`config.mk`:
```
export PLATFORM = ihp-sg13g2
export DESIGN_NAME = mac_accumulator
export DESIGN_NICKNAME = d
export VERILOG_FILES = /design/src/rtl/mac_pkg.sv /design/src/rtl/parallel_multiplier.sv /design/src/rtl/mac_accumulator.sv
export SDC_FILE = /design/constraint.sdc
export NUM_CORES = 1
export LEC_CHECK = 0
export ABC_AREA = 1
export CORE_UTILIZATION = 40
export DETAILED_ROUTE_END_ITERATION = 6
export DONT_BUFFER_PORTS = 1
export GPL_TIMING_DRIVEN = 0
export PLACE_DENSITY = 0.6
export SLEW_MARGIN = 40
export SYNTH_ARGS = -nofsm -noshare
export SYNTH_HDL_FRONTEND = slang
export SYNTH_SLANG_ARGS = --single-unit
```
`constraint.sdc`:
```
create_clock -name clk -period 5.9 [get_ports clk]
set_input_delay 1.18 -clock clk [delete_from_list [all_inputs] [get_ports clk]]
set_output_delay 1.18 -clock clk [all_outputs]
set_load 0.005 [all_outputs]
```
`src/rtl/mac_pkg.sv`:
```
// Shared definitions for the multiply-accumulate block: FSM state encoding
// and the default parameter values used by mac_accumulator.
package mac_pkg;

  localparam int DEFAULT_WIDTH   = 8;
  localparam int DEFAULT_N_TERMS = 4;
  localparam int DEFAULT_ACC_W   = 20;

  typedef enum logic [1:0] {
    ACCUM = 2'd0,
    FLUSH = 2'd1,
    DONE  = 2'd2
  } state_e;

endpackage

```
`src/rtl/parallel_multiplier.sv`:
```
// Combinational 8x8 unsigned multiplier producing a full 16-bit product.
// Built as a sum of shifted partial products, one per multiplicand bit.
module parallel_multiplier (
  input  logic [7:0]  a,
  input  logic [7:0]  b,
  output logic [15:0] p
);

  // Sum the partial products b << i for every set bit i of a.
  always_comb begin
    p = '0;
    for (int i = 0; i < 8; i++) begin
      if (a[i]) begin
        p = p + ({8'd0, b} << i);
      end
    end
  end

endmodule

```
`src/rtl/mac_accumulator.sv`:
```
// Multiply-accumulate engine: accepts N_TERMS operand pairs, sums their
// products modulo 2^ACC_W, and presents the sum with a sticky carry flag.
// Products are registered one cycle before being added, so the last product
// is folded in during a single FLUSH cycle before the result is offered.
module mac_accumulator
  import mac_pkg::*;
#(
  parameter int WIDTH   = DEFAULT_WIDTH,
  parameter int N_TERMS = DEFAULT_N_TERMS,
  parameter int ACC_W   = DEFAULT_ACC_W
) (
  input  logic             clk,
  input  logic             rst_n,
  input  logic             in_valid,
  output logic             in_ready,
  input  logic [WIDTH-1:0] a_in,
  input  logic [WIDTH-1:0] b_in,
  input  logic             clear,
  output logic             out_valid,
  input  logic             out_ready,
  output logic [ACC_W-1:0] acc_out,
  output logic             ovf
);

  localparam int PROD_W = 2 * WIDTH;
  localparam int SUM_W  = ACC_W + 1;
  localparam int CNT_W  = (N_TERMS > 1) ? $clog2(N_TERMS) : 1;
  localparam logic [CNT_W-1:0] LAST_TERM = CNT_W'(N_TERMS - 1);

  state_e              state_q, state_d;
  logic [ACC_W-1:0]    acc_q, acc_d;
  logic [PROD_W-1:0]   prod_q, prod_d;
  logic                prod_pend_q, prod_pend_d;
  logic [CNT_W-1:0]    cnt_q, cnt_d;
  logic                ovf_q, ovf_d;

  logic [PROD_W-1:0]   product;
  logic [SUM_W-1:0]    acc_sum;
  logic                in_hs;
  logic                out_hs;

  // The 8-bit configuration uses the shared array multiplier; other widths
  // fall back to a plain multiply.
  generate
    if (WIDTH == 8) begin : g_mul8
      parallel_multiplier u_mul (
        .a (a_in),
        .b (b_in),
        .p (product)
      );
    end else begin : g_mul_generic
      assign product = PROD_W'(a_in) * PROD_W'(b_in);
    end
  endgenerate

  assign in_ready  = (state_q == ACCUM);
  assign out_valid = (state_q == DONE);
  assign acc_out   = acc_q;
  assign ovf       = ovf_q;
  assign in_hs     = in_valid && in_ready;
  assign out_hs    = out_valid && out_ready;

  // Next-state and datapath: clear overrides everything, otherwise fold in
  // any pending product and advance the FSM on handshakes.
  always_comb begin
    state_d     = state_q;
    acc_d       = acc_q;
    prod_d      = prod_q;
    prod_pend_d = prod_pend_q;
    cnt_d       = cnt_q;
    ovf_d       = ovf_q;
    acc_sum     = SUM_W'(acc_q) + SUM_W'(prod_q);

    if (clear) begin
      state_d     = ACCUM;
      acc_d       = '0;
      prod_pend_d = 1'b0;
      cnt_d       = '0;
      ovf_d       = 1'b0;
    end else begin
      if (prod_pend_q) begin
        acc_d       = acc_sum[ACC_W-1:0];
        ovf_d       = ovf_q | acc_sum[ACC_W];
        prod_pend_d = 1'b0;
      end

      unique case (state_q)
        ACCUM: begin
          if (in_hs) begin
            prod_d      = product;
            prod_pend_d = 1'b1;
            if (cnt_q == LAST_TERM) begin
              cnt_d   = '0;
              state_d = FLUSH;
            end else begin
              cnt_d = cnt_q + CNT_W'(1);
            end
          end
        end
        FLUSH: begin
          state_d = DONE;
        end
        DONE: begin
          if (out_hs) begin
            acc_d   = '0;
            ovf_d   = 1'b0;
            state_d = ACCUM;
          end
        end
        default: begin
          state_d = ACCUM;
        end
      endcase
    end
  end

  // State and datapath registers with asynchronous active-low reset.
  always_ff @(posedge clk or negedge rst_n) begin
    if (!rst_n) begin
      state_q     <= ACCUM;
      acc_q       <= '0;
      prod_q      <= '0;
      prod_pend_q <= 1'b0;
      cnt_q       <= '0;
      ovf_q       <= 1'b0;
    end else begin
      state_q     <= state_d;
      acc_q       <= acc_d;
      prod_q      <= prod_d;
      prod_pend_q <= prod_pend_d;
      cnt_q       <= cnt_d;
      ovf_q       <= ovf_d;
    end
  end

endmodule

```
==> results of run 1 <==
==> metal layers <==
metal   vias to the layer above  part of all wire  GRT usage
Metal1                     3002                 -          -
Metal2                     2480              0.55     0.1892
Metal3                       69              0.42     0.1090
Metal4                        0             0.027   0.003695
Metal5                        -                 0          0
==> power by group <==
part           switching, mW  total [mW]  internal (mW)
registers             0.0195       0.449          0.430
logic                  0.256       0.425          0.168
clock network         0.0733       0.189          0.115
==> sequential cells by signal (all words and copies together) (netlist names) <==
| register | flops |
|---|---|
| acc_out | 20 |
| prod_q | 16 |
| cnt_q | 2 |
| state_q | 2 |
| ovf | 1 |
| prod_pend_q | 1 |
==> layout make-up <==
type | instances | area (um2) | share of cell area
multi-input combinational | 713 | 6492 | 0.6410
sequential | 42 | 2058 | 0.2032
inverter | 101 | 566.1 | 0.05589
buffer | 37 | 528.0 | 0.05213
timing repair buffer | 33 | 239.5 | 0.02365
clock buffer | 9 | 212.3 | 0.02096
clock inverter | 6 | 32.66 | 0.003225
==> cell usage after synthesis (5+ instances only) <==
cell type	count
a21oi_2	11
nor2b_1	17
nor3_1	16
nor2_1	59
dfrbpq_1	42
buf_8	7
nand3b_1	5
nand2b_1	13
nand3_1	131
buf_1	12
o21ai_1	54
nand2_2	72
a21oi_1	74
xnor2_1	30
nand2_1	197
inv_1	92
inv_2	9
xor2_1	15
buf_4	14
nor2_2	6
==> cell families (layout without fill, tap and decap cells) <==
kind of cell / Yosys count / in the layout
simple gates: 526 / 526
compound gates: 142 / 142
xor+xnor: 45 / 45
buf+inv: 138 / 186
flops: 42 / 42
==> stage by stage <==
stage | std cells | worst slack (ns) | util
5_1_grt | 941 | 0.04154 | 0.4334
6_report | 941 | 0.6255 | 0.4334
3_3_place_gp | 893 | 0.8694 | 0.4127
4_1_cts | 941 | 0.6839 | 0.4334
2_1_floorplan | 893 | 1.307 | -
3_5_place_dp | 926 | 0.5051 | 0.4229
==> worst paths after layout <==
kind | from | to
setup / recovery | b_in[3] | prod_q[14]
hold / removal | cnt_q[1] | cnt_q[1]
setup reg to reg | acc_out[1] | ovf
hold reg to reg | cnt_q[1] | cnt_q[1]
max in group asynchronous | rst_n | prod_q[14]
min in group asynchronous | rst_n | acc_out[19]
==> qor.txt, run 1 <==
Minimum clock period = 5.275 ns
Area contributors post-synth = dfrbpq_1, nand2_1, nand3_1, nand2_2, a21oi_1
Placed Area = 0.009883 mm2
Share of post-route cells with drive strength above 1 = 0.1424
CTS Sinks = 42
Total power draw = 1.063 mW
Commonest non-fill, non-tap cell in the layout = nand2_1
Clock Tree Buf Depth = 2
WL final = 19,280 um
Sequential share of the synthesized area = 0.2134
Crit Path Category = input port to flop
Global placement routability congestion = 0.4435
Mapped Cells = 893
Critical-path top delay cell = buf_1
Tap Cells = 0
Status = finished, final reports clean
Fillers = 1,549
Die ar. = 0.03620 mm2
Avg WL per Cell = 20.49 um
N_diodes = 0
Drt pass-1 iters = 4
Metal2 Wirelength = 10,620 um
Worst-margin pin slew = 0.2389 ns
Post-synthesis mux area share = 0
# resized after CTS = 0
Hold Crit Class = flop to flop
Metal3 wire length = 8129 um
TritonCTS Buffers = 9
Pwr dens = 105.0 mW/mm2
Hold path depth = 1
RSZ-0062 raised after global routing = false
Syn_nets = 914
Htree depth = 3
Chip width = 190.3 um
Worst EP arrival = 5.34 ns
Final period util = 0.8940
Primary FF master, synth = dfrbpq_1
Simple-gate area share of the yosys netlist = 0.4647
Number of top-level pins = 44
Metal4 wire length = 526 um
Worst reg-to-reg path cell count = 32
Max-slew violations = 0
Area leader, netlist = dfrbpq_1
Mean Syn Cell Area = 10.80 um2
Hold Fails Final Rpt = 0
Vias per cell = 5.899
Cell Area, Synth = 0.009644 mm2
Synthesis Warnings = 1
Initial Utilization = 0.4127
Yosys reg bits = 42
CP bufs+invs = 5
Largest net degree at the start of global routing = 43
Pins over their fanout limit = 0
Grt ovf = 0
Final instance area = 0.01013 mm2
# DRC = 0
Max Clk Rate = 189.6 MHz
Rows = 40
Post-CTS repair timing setup buffer count = 0
Most frequent CP cell = nand2_2
Initial DRC Count = 242
Nets = 958
Share of the synthesized area in the top cell type = 0.2134
Area added between synthesis and finish = 5.024%
Initial antenna violation count = 0
Reg2Reg Setup Slack = 2.85 ns
CTS tree = built
Global Route Usage Sum = 0.07318
Worst skew pair latency = 0.18 ns
XOR/XNOR Fraction of Synth Area = 0.06773
Number of unique standard cell types used by synthesis = 30
Most frequent cells in the layout = nand2_1, nand3_1, inv_1, a21oi_1, nand2_2
Leak pwr = 859.0 nW
Global-route wire length before repair = 31,990 um
Die height = 190.3 um
CP Data Required Time = 5.96 ns
Via count = 5,551
Main combinational cell family by area after synthesis = simple AND/OR/NAND/NOR gates
Vias in the first global route = 5,464
Clk Tree Root Cell = buf_8
Max_slew headroom = 0.9047
Max-cap viol count = 0
Final antenna-violating net count = 0
Placeable Area = 0.02337 mm2
Post-Route Setup TNS = 0 ns
Endpoint kind of the worst setup timing path = flop
CP delay by family, top = simple AND/OR/NAND/NOR gates
Post-DP HPWL = 16,400 um
Final setup viols = 0
Largest stage delay, worst path = 0.19 ns
Post-CTS Hold Buffers = 0
CP Depth = 51
Min Hold Slack = 0.2882 ns
Clk slew on worst S/H paths = 0.03 ns
Worst setup SP type = input port
Port-buffer cells = 0
Max FO, Critical Path = 8
VDD IR max = 0.003371 V
Setup Skew = 0.003039 ns
Compound-Gate Fraction of Synth Area = 0.1407
Note: power is estimated with default switching activity, not from simulation.
==> run 2: changes to the inputs <==
- CTS_BUF_LIST: unset -> sg13g2_buf_4
==> qor.txt, run 2 (synthesized netlist as in run 1, its figures left out) <==
CP Data Required Time = 6.02 ns
Hold Crit Class = flop to flop
Clk Tree Root Cell = buf_4
# DRC = 0
Final setup viols = 0
Most frequent CP cell = nand2_2
CP delay by family, top = simple AND/OR/NAND/NOR gates
VDD IR max = 0.003365 V
Tap Cells = 0
Area added between synthesis and finish = 4.177%
Rows = 40
Via count = 5,532
Commonest non-fill, non-tap cell in the layout = nand2_1
Vias in the first global route = 5,491
Worst EP arrival = 5.34 ns
Largest net degree at the start of global routing = 43
Post-layout util = 0.4299
Setup Skew = 0.005332 ns
Post-DP HPWL = 16,400 um
Max FO, Critical Path = 8
Leak pwr = 860.9 nW
Max-cap viol count = 0
Drt pass-1 iters = 4
Global Route Usage Sum = 0.07345
CP bufs+invs = 5
Final period util = 0.8846
CTS Sinks = 42
Initial Utilization = 0.4127
Worst-margin pin slew = 0.2389 ns
Post-CTS repair timing setup buffer count = 0
Max-slew violations = 0
Worst Setup Slack, final = 0.6810 ns
Initial antenna violation count = 0
Post-CTS Hold Buffers = 0
Clk slew on worst S/H paths = 0.04 ns
# resized after CTS = 0
Die ar. = 0.03620 mm2
Clock Tree Buf Depth = 2
Pre-CTS WS = 0.5051 ns
WL final = 19,260 um
N_diodes = 0
CTS tree = built
Htree depth = 3
Port-buffer cells = 0
Nets = 958
TritonCTS Buffers = 9
Chip width = 190.3 um
Pins over their fanout limit = 0
Global-route wire length before repair = 32,030 um
Crit Path Category = input port to flop
Pwr dens = 99.04 mW/mm2
Avg WL per Cell = 20.46 um
Share of post-route cells with drive strength above 1 = 0.1424
Max Clk Rate = 191.6 MHz
Die height = 190.3 um
Fillers = 1,556
RSZ-0062 raised after global routing = false
Endpoint kind of the worst setup timing path = flop
Hold Fails Final Rpt = 0
Max_slew headroom = 0.9047
Placeable Area = 0.02337 mm2
Critical-path top delay cell = buf_1
Post-Route Setup TNS = 0 ns
Total power draw = 0.9949 mW
Worst skew pair latency = 0.24 ns
Final antenna-violating net count = 0
Most frequent cells in the layout = nand2_1, nand3_1, inv_1, a21oi_1, nand2_2
Grt ovf = 0
Max reg flops = 20
Number of top-level pins = 44
Largest stage delay, worst path = 0.19 ns
Status = finished, final reports clean
Initial DRC Count = 219
Vias per cell = 5.879
Minimum clock period = 5.219 ns
Worst setup SP type = input port
Global placement routability congestion = 0.4435
[run 2: changes by cell type in the layout (fill, tap and decap cells not counted)]
cell	previous run	this run
buf_4	14	23
buf_8	16	7
[run 2: worst paths after layout]
path                       depth (start not counted)    endpoint  slack [ns]  startpoint
setup reg to reg                                  32         ovf        2.85  acc_out[1]
hold / removal                                     1    cnt_q[1]        0.29    cnt_q[1]
setup / recovery                                  51  prod_q[14]        0.68     b_in[3]
hold reg to reg                                    1    cnt_q[1]        0.29    cnt_q[1]
max in group asynchronous                          0  prod_q[14]        4.81       rst_n
min in group asynchronous                          0   prod_q[0]        1.05       rst_n
[run 2: area by class of cell]
type / count / area, um2 / area share
multi-input combinational: 713 / 6492 / 0.6462
sequential: 42 / 2058 / 0.2048
inverter: 101 / 566.1 / 0.05635
buffer: 37 / 528.0 / 0.05256
timing repair buffer: 33 / 239.5 / 0.02384
clock buffer: 9 / 130.6 / 0.01300
clock inverter: 6 / 32.66 / 0.003251
[run 2: worst register-to-register path, delay by kind of cell (launching register included)]
kind / cells / stage delay [ns]
DFF: 1 / 0.24
AOI/OAI and AO/OA: 11 / 1.15
and+or+nand+nor: 14 / 1.06
buffers and inverters: 6 / 0.34
xor gates and xnor gates: 1 / 0.14
[run 2: metrics by stage]
| step | hold slack (ns) | instance area [um2] | instances |
|---|---|---|---|
| after floorplan | 0.2624 | 9644 | 893 |
| after global placement | 0.2800 | 9644 | 893 |
| after detailed placement | 0.2797 | 9883 | 926 |
| after CTS | 0.2918 | 10050 | 941 |
| after global routing | 0.3021 | 10050 | 941 |
| final | 0.2930 | 10050 | 941 |
[run 2: layer usage]
metal   track usage  wire length [um]
Metal3       0.1090              8134
Metal2       0.1885             10470
Metal4     0.005666               658
Metal5            0                 0
[run 2: power by group]
part	internal, mW	switching (mW)
clock network	0.0589	0.0628
logic	0.168	0.256
registers	0.428	0.0194
total	0.656	0.338
==> run 3: changes to the inputs <==
- CORE_UTILIZATION: 40 -> 24
- PLACE_DENSITY: 0.6 -> 0.42
==> qor.txt, run 3 (synthesized netlist as in run 1, its figures left out) <==
Number of top-level pins = 44
Pins over their fanout limit = 0
Fillers = 2,847
TritonCTS Buffers = 9
Placeable Area = 0.03934 mm2
Metal3 wire length = 9381 um
Max Clk Rate = 188.9 MHz
Global placement routability congestion = 0.4457
Commonest non-fill, non-tap cell in the layout = nand2_1
Hold Crit Class = flop to flop
VDD IR max = 0.001332 V
Initial antenna violation count = 0
Nets = 958
Most frequent CP cell = nand2_2
Final antenna-violating net count = 0
Post-Route Setup TNS = 0 ns
Hold Fails Final Rpt = 0
# resized after CTS = 0
Minimum clock period = 5.294 ns
Cell internal pwr = 0.6558 mW
Post-CTS Hold Buffers = 0
Placed Area = 0.009883 mm2
Max_slew headroom = 0.9028
Global-route wire length before repair = 34,910 um
Leak pwr = 1854 nW
Initial Utilization = 0.2451
Vias in the first global route = 5,650
# DRC = 0
Post-DP HPWL = 18,700 um
Most frequent cells in the layout = nand2_1, nand3_1, inv_1, a21oi_1, nand2_2
Via count = 5,502
Clock Tree Buf Depth = 2
Part of the power in registers = 0.446
Max FO, Critical Path = 8
Endpoint kind of the worst setup timing path = flop
CTS tree = built
Final setup viols = 0
N_diodes = 0
Multi-input logic area = 0.006492 mm2
Largest net degree at the start of global routing = 43
Avg WL per Cell = 23.11 um
Max-slew violations = 0
Critical-path top delay cell = buf_1
CTS Sinks = 42
Area added between synthesis and finish = 4.177%
Largest stage delay, worst path = 0.20 ns
Power share of the combinational group = 0.428
Max-cap viol count = 0
Port-buffer cells = 0
Worst-margin pin slew = 0.2436 ns
Switch Pwr = 0.3474 mW
Worst EP arrival = 5.41 ns
Die height = 235.5 um
Worst skew pair latency = 0.23 ns
Initial DRC Count = 241
Die ar. = 0.05544 mm2
Metal2 Wirelength = 11,870 um
Crit Path Category = input port to flop
Post-CTS repair timing setup buffer count = 0
Clk Tree Root Cell = buf_4
Final instance area = 0.01005 mm2
Worst setup SP type = input port
Reg area = 0.002058 mm2
Tap Cells = 0
Status = finished, final reports clean
Global Route Usage Sum = 0.05300
Drt pass-1 iters = 4
RSZ-0062 raised after global routing = false
WL final = 21,740 um
Clk slew on worst S/H paths = 0.05 ns
Rows = 52
Max reg flops = 20
Setup Skew = 0.005201 ns
Grt ovf = 0
Htree depth = 3
Metal4 wire length = 489 um
Pwr dens = 100.0 mW/mm2
Share of post-route cells with drive strength above 1 = 0.1424
Vias per cell = 5.847
Net Sw Frac = 0.3456
CP Data Required Time = 6.02 ns
Clock power share = 0.126
Final period util = 0.8973
Chip width = 235.5 um
[run 3: cell counts in the layout (fill, tap and decap cells not counted)]
Identical to the previous run, type by type.
[run 3: area by class of cell]
class                      instances  share of cell area
sequential                        42              0.2048
timing repair buffer              33             0.02384
clock buffer                       9             0.01300
buffer                            37             0.05256
clock inverter                     6            0.003251
inverter                         101             0.05635
multi-input combinational        713              0.6462
[run 3: routing by layer]
layer   GRT usage  up-vias  share of wire
Metal3    0.08356       60           0.43
Metal2     0.1333     2445           0.55
Metal5          0        -        0.00037
Metal1          -     2995              -
Metal4          0        2          0.022
[run 3: stage by stage]
| step | hold slack, ns | util | instances | worst slack, ns | total power [mW] |
|---|---|---|---|---|---|
| 5_1_grt | 0.3240 | 0.2554 | 941 | 0.03978 | 1.085 |
| 3_3_place_gp | 0.2889 | 0.2451 | 893 | 0.7352 | 0.8747 |
| 3_5_place_dp | 0.2896 | 0.2512 | 926 | 0.3747 | 0.8855 |
| 6_report | 0.3007 | 0.2554 | 941 | 0.6060 | 1.005 |
| 2_1_floorplan | 0.2624 | - | 893 | 1.307 | 0.8009 |
| 4_1_cts | 0.3013 | 0.2554 | 941 | 0.6172 | 1.014 |
[run 3: worst max-delay path: cells and delay by family]
kind,cells,cell delay [ns]
buffers and inverters,6,0.69
AND/OR/NAND/NOR,40,3.04
AO/OA/AOI/OAI,4,0.47
[run 3: final timing paths]
path,endpoint,cells after the start,slack [ns],from
max in group asynchronous,prod_q[7],0,4.82,rst_n
min in group asynchronous,acc_out[1],0,1.05,rst_n
setup / recovery,prod_q[14],50,0.61,b_in[3]
hold / removal,state_q[0],2,0.30,cnt_q[0]
setup reg to reg,ovf,32,2.83,acc_out[1]
hold reg to reg,state_q[0],2,0.30,cnt_q[0]
[run 3: power by group through the flow]
stage,Combinational (mW),Sequential [mW],Clock (mW)
after detailed placement,0.431,0.454,0
after floorplan,0.355,0.446,0
final,0.430,0.448,0.127
after CTS,0.433,0.449,0.132
after global routing,0.491,0.452,0.142
after global placement,0.420,0.454,0
